## src/rtl/mux_logic_pkg.sv

```systemverilog
`default_nettype none
// +----------------------------------------------------------------------+
// | mux_logic_pkg : opcode codes and flag bundle for the mux logic unit   |
// | Revision 1.0                                                         |
// +----------------------------------------------------------------------+
package mux_logic_pkg;

    localparam int OP_W = 3;

    localparam logic [OP_W-1:0] OP_AND   = 3'd0;
    localparam logic [OP_W-1:0] OP_OR    = 3'd1;
    localparam logic [OP_W-1:0] OP_NAND  = 3'd2;
    localparam logic [OP_W-1:0] OP_NOR   = 3'd3;
    localparam logic [OP_W-1:0] OP_XOR   = 3'd4;
    localparam logic [OP_W-1:0] OP_XNOR  = 3'd5;
    localparam logic [OP_W-1:0] OP_PASSA = 3'd6;
    localparam logic [OP_W-1:0] OP_PASSB = 3'd7;

    typedef struct packed {
        logic zero;
        logic ones;
        logic parity;
    } flags_t;

endpackage : mux_logic_pkg
`default_nettype wire

```

## src/rtl/mux_gate_slice.sv

```systemverilog
`default_nettype none
// +----------------------------------------------------------------------+
// | mux_gate_slice : one result bit, f = sel ? leg1 : leg0, legs from op  |
// | Revision 1.0                                                         |
// +----------------------------------------------------------------------+
module mux_gate_slice
    import mux_logic_pkg::*;
(
    input  logic            sel,
    input  logic            d,
    input  logic [OP_W-1:0] op,
    output logic            f
);

    logic w_leg0;
    logic w_leg1;

    always_comb begin
        w_leg0 = 1'b0;
        w_leg1 = 1'b0;
        case (op)
            OP_AND:   begin w_leg1 = d;     w_leg0 = 1'b0;  end
            OP_OR:    begin w_leg1 = 1'b1;  w_leg0 = d;     end
            OP_NAND:  begin w_leg1 = ~d;    w_leg0 = 1'b1;  end
            OP_NOR:   begin w_leg1 = 1'b0;  w_leg0 = ~d;    end
            OP_XOR:   begin w_leg1 = ~d;    w_leg0 = d;     end
            OP_XNOR:  begin w_leg1 = d;     w_leg0 = ~d;    end
            OP_PASSA: begin w_leg1 = 1'b1;  w_leg0 = 1'b0;  end
            OP_PASSB: begin w_leg1 = d;     w_leg0 = d;     end
            default:  begin w_leg1 = 1'b0;  w_leg0 = 1'b0;  end
        endcase
    end

    assign f = sel ? w_leg1 : w_leg0;

endmodule : mux_gate_slice
`default_nettype wire

```

## src/rtl/mux_logic_unit_pipe.sv

```systemverilog
`default_nettype none
// +----------------------------------------------------------------------+
// | mux_logic_unit_pipe : per-bit mux logic unit, registered output with  |
// | valid/ready, accumulator feedback and saturating delivery counter     |
// | Revision 1.0                                                         |
// +----------------------------------------------------------------------+
module mux_logic_unit_pipe
    import mux_logic_pkg::*;
#(
    parameter int WIDTH = 8,
    parameter int CNT_W = 16
) (
    input  logic             clk,
    input  logic             rst,
    input  logic             in_valid,
    output logic             in_ready,
    input  logic [OP_W-1:0]  op,
    input  logic             acc_en,
    input  logic             acc_clr,
    input  logic [WIDTH-1:0] a,
    input  logic [WIDTH-1:0] b,
    output logic             out_valid,
    input  logic             out_ready,
    output logic [WIDTH-1:0] y,
    output logic             zero,
    output logic             ones,
    output logic             parity,
    output logic [WIDTH-1:0] acc,
    output logic [CNT_W-1:0] txn_cnt
);

    localparam logic [CNT_W-1:0] c_CNT_MAX = '1;

    logic             r_out_valid;
    logic [WIDTH-1:0] r_y;
    flags_t           r_flags;
    logic [WIDTH-1:0] r_acc;
    logic [CNT_W-1:0] r_cnt;

    logic             w_accept;
    logic             w_deliver;
    logic [WIDTH-1:0] w_opa;
    logic [WIDTH-1:0] w_res;
    flags_t           w_flags;

    assign in_ready  = ~r_out_valid | out_ready;
    assign w_accept  = in_valid & in_ready;
    assign w_deliver = r_out_valid & out_ready;
    assign w_opa     = acc_en ? r_acc : a;

    generate
        for (genvar i = 0; i < WIDTH; i++) begin : g_slice
            mux_gate_slice u_slice (
                .sel (w_opa[i]),
                .d   (b[i]),
                .op  (op),
                .f   (w_res[i])
            );
        end
    endgenerate

    assign w_flags.zero   = (w_res == '0);
    assign w_flags.ones   = (w_res == '1);
    assign w_flags.parity = ^w_res;

    always_ff @(posedge clk) begin
        if (rst) begin
            r_out_valid <= 1'b0;
            r_y         <= '0;
            r_flags     <= '{zero: 1'b1, ones: 1'b0, parity: 1'b0};
            r_acc       <= '0;
            r_cnt       <= '0;
        end else begin
            if (w_accept) begin
                r_out_valid <= 1'b1;
                r_y         <= w_res;
                r_flags     <= w_flags;
            end else if (out_ready) begin
                r_out_valid <= 1'b0;
            end

            // Clear wins over a same-cycle accumulate; the result still goes out on y.
            if (acc_clr) begin
                r_acc <= '0;
            end else if (w_accept && acc_en) begin
                r_acc <= w_res;
            end

            if (w_deliver && (r_cnt != c_CNT_MAX)) begin
                r_cnt <= r_cnt + 1'b1;
            end
        end
    end

    assign out_valid = r_out_valid;
    assign y         = r_y;
    assign zero      = r_flags.zero;
    assign ones      = r_flags.ones;
    assign parity    = r_flags.parity;
    assign acc       = r_acc;
    assign txn_cnt   = r_cnt;

endmodule : mux_logic_unit_pipe
`default_nettype wire
```

## config.mk

```make
export PLATFORM = asap7
export DESIGN_NAME = mux_logic_unit_pipe
export DESIGN_NICKNAME = d
export VERILOG_FILES = /design/src/rtl/mux_logic_pkg.sv /design/src/rtl/mux_gate_slice.sv /design/src/rtl/mux_logic_unit_pipe.sv
export SDC_FILE = /design/constraint.sdc
export NUM_CORES = 1
export LEC_CHECK = 0
export BUFFER_PORTS_ARGS = -buffer_cell BUFx2_ASAP7_75t_R
export CAP_MARGIN = 10
export CELL_PAD_IN_SITES_DETAIL_PLACEMENT = 0
export CELL_PAD_IN_SITES_GLOBAL_PLACEMENT = 1
export CORE_MARGIN = 1.5
export CORE_UTILIZATION = 46
export CORNER = TC
export DETAILED_ROUTE_END_ITERATION = 6
export PLACE_DENSITY = 0.95
export SYNTH_ARGS = -nofsm -noshare
export SYNTH_HDL_FRONTEND = slang
export SYNTH_HIERARCHICAL = 1
export SYNTH_MINIMUM_KEEP_SIZE = 0
export SYNTH_SLANG_ARGS = --single-unit
```

## constraint.sdc

```tcl
# times in ps, capacitances in fF
create_clock -name clk -period 640 [get_ports clk]
set_clock_uncertainty 15 [all_clocks]
set_input_delay 128 -clock clk [delete_from_list [all_inputs] [get_ports clk]]
set_output_delay 128 -clock clk [all_outputs]
set_load 3 [all_outputs]
```

==> results.tsv <==
stage	metric	value	unit
place	place_inst	442	
timing	fmaxAchievable	2.16	GHz
die	die_area	145	um2
place	port_buffers	61	
global_routing	grt_pass1_vias	2791	
power_and_ir_drop	leakagePower	37.6	nW
drt	avgRoutedWirePerCell	1.72	um
drt	drt_first_pass_iters	2	
worst_setup_path	cp_cell_sequence	BUFx2 > INVx1 > AO21x1 > XOR2x1 > AND3x1 > OR4x1 > OAI21x1 > XNOR2x2 > XNOR2x2 > XNOR2x2 > OA21x2	
power_and_ir_drop	power_density	3900	nW/um2
worst_setup_path	r2r_start	acc[3]	
timing	worst_pin_slew	159	ps
timing	finalSetupTns	0	ps
worst_setup_path	crit_fanout	17	
yosys	synthCells	327	
die	die_height	12.1	um
yosys	synth-simple-area-share	0.263	
final_layout	fillers	483	
worst_setup_path	worst_ep_arrival_time	496	ps
clock_tree	clock_path_buffers	2	
timing	slew_headroom	0.503	
worst_setup_path	cpPeakStageDelay	44	ps
clock_tree	cts_tree	done	
drt	postRouteAntennaNets	0	
yosys	yosysSeqAreaShare	0.278	
global_routing	overflow	0	
worst_setup_path	end_kind	flop	
clock_tree	root_buffer	BUFx2	
place	hpwlAfterDp	614	um
yosys	netlist_top_cells_count	INVx1, DFFHQNx1, OA211x2, AO21x1, AND3x1	
die	die_w	12.1	um
clock_tree	clock_latency	52	ps
worst_setup_path	reg2reg_slack	249	ps
power_and_ir_drop	p_int	122	uW
power_and_ir_drop	seq_power_share	0.413	
timing	rsz0062_at_grt	false	
worst_setup_path	slowest_stage	XNOR2x2	
yosys	synth_compound_area_frac	0.227	
timing	period_share	0.723	
clock_tree	holdBufCountCts	0	
yosys	async_reset_ff_frac	0	
final_layout	drive_gt1_frac	0.388	
clock_tree	cts_buffers	5	
clock_tree	htreeDepth	2	
global_routing	grt_pass1_wl	1290	um
power_and_ir_drop	total_power	172	uW
yosys	synth_comb_area_leader	simple AND/OR/NAND/NOR gates	
global_routing	grtUsageTotal	0.0650	
yosys	synth_flop_cell	DFFHQNx1	
die	ios	62	
yosys	synth_fa_ha_area_frac	0.0309	
worst_setup_path	required	674	ps
die	core	80.4	um2
yosys	synth_top_area_share	0.278	
clock_tree	cts_resized	0	
timing	slew_violations	0	
power_and_ir_drop	clkPwrFrac	0.268	
drt	vias_per_cell	6.67	
timing	hold_viol	0	
clock_tree	cts_sinks	36	
power_and_ir_drop	switching_share	0.292	
final_layout	multi_input_area	23.4	um2
power_and_ir_drop	comb_power_share	0.319	
timing	min_period	463	ps
yosys	synth-seq-cells	36	
drt	drt-total-wl	774	um
timing	setup_viol	0	
die	start_util	0.469	
final_layout	area_growth	16.9	%
power_and_ir_drop	irDropWorstVdd	1.11	mV
drt	remaining_drc_errors	0	
yosys	yosysTopAreaCell	DFFHQNx1	
job	cap_violations	0	
worst_setup_path	path_class	input port to flop	
drt	drt-initial-drc-count	53	
clock_tree	cts_setup_buffers	0	
worst_setup_path	cp-startpoint	acc_en	
yosys	netlist_area	37.7	um2
worst_setup_path	crit_top_cell	XNOR2x2	
worst_setup_path	crit_buf_inv	2	
yosys	ys_types	28	
yosys	syn_nets	352	
final_layout	stdcell_count	450	
place	place.gp.congestion	0.532	
yosys	synthXorXnorAreaFrac	0.101	
yosys	syn_area_per_cell	0.115	um2
final_layout	regArea	10.5	um2
status	status	complete, no violations	
yosys	ys_top_cells_by_area	DFFHQNx1, OA211x2, INVx1, AO21x1, XNOR2x2	
worst_setup_path	crit_family	XOR/XNOR gates	
final_layout	n_antenna_cell	0	
final_layout	nNetsFinal	408	
hold_path	hp-start	txn_cnt[15]	
hold_path	hp-class	flop to flop	
yosys	synth_warnings	40	
global_routing	grt_max_degree	33	
die	rows	33	
power_and_ir_drop	switchingPower	50.2	uW
yosys	synth_most_common_cell	INVx1	
clock_tree	clkTransAtPathRegs	34	ps
worst_setup_path	worstSetupStartpointType	input port	
drt	vias	3001	
[metrics by stage]
step                area (um2)  hold WS, ps  setup WS (ps)   util
global route              44.1         44.0            167  0.549
finish                    44.1         41.5            177  0.549
CTS                       44.1         41.8            180  0.549
detailed placement        43.2         43.1            120  0.537
global placement          43.2         41.9            125  0.537
floorplan                 37.7         39.5            182      -
[worst reg2reg max path: stages (launching register included)]
cell      delay, ps
DFFHQNx1         56
INVx1            17
AND2x2           25
AO21x1           32
XOR2x1           32
AND3x1           24
OR4x1            40
OAI21x1          18
XNOR2x2          45
XNOR2x2          29
XNOR2x2          34
OA21x2           23
[sequential cells by signal (all words and copies together), names as in the netlist]
| signal | count |
|---|---|
| y | 8 |
| zero | 1 |
| ones | 1 |
| acc | 8 |
| txn_cnt | 16 |
| out_valid | 1 |
| parity | 1 |
[cell usage in the layout (no fill, tap or decap), drive strengths merged]
cell    instances
AO33            1
XNOR2          14
OAI21          14
AND5            1
INV            66
AND3           16
BUF            69
XOR2            9
AO21           26
OA211          28
MAJ             8
OA21            4
NOR3            4
NOR2           12
AOI21           5
AND2           10
AND4            3
NAND2          11
OR3            10
AO31            1
NAND3           1
DFFHQN         36
OR5             8
OR4            15
OR2            12
[cell families after synthesis]
group,count (synthesis)
flip-flops,36
adder cells (fa/ha/maj),8
buffers and inverters,78
AO/OA/AOI/OAI,79
AND/OR/NAND/NOR,103
XOR/XNOR,23
[power by group through the flow]
stage | clock (mW) | sequential (mW) | combinational (mW)
finish | 0.0461 | 0.0710 | 0.0549
global route | 0.0485 | 0.0711 | 0.0575
CTS | 0.0467 | 0.0710 | 0.0551
detailed placement | 0 | 0.0740 | 0.0550
global placement | 0 | 0.0739 | 0.0544
floorplan | 0 | 0.0735 | 0.0434
[final timing paths]
check,to,cells past startpoint
worst min-delay path,txn_cnt[15],1
worst max register to register,parity,11
worst max-delay path,parity,11
worst min register to register,txn_cnt[15],1
[cell type report]
| class | instances | share of cell area |
|---|---|---|
| Timing Repair Buffer | 61 | 0.101 |
| Sequential cell | 36 | 0.238 |
| Multi-Input combinational cell | 213 | 0.532 |
| Clock buffer | 8 | 0.0202 |
| Inverter | 66 | 0.0655 |
| Tap cell | 66 | 0.0437 |
[metal layers]
layer,GRT usage,vias to the layer above,routed length (um)
M6,0,0,0
M7,0,-,0
M1,-,1216,-
M2,0.151,1602,314
M5,0.0212,0,34
M3,0.119,148,345
M4,0.0259,35,79
(Power assumes the default switching activity.)
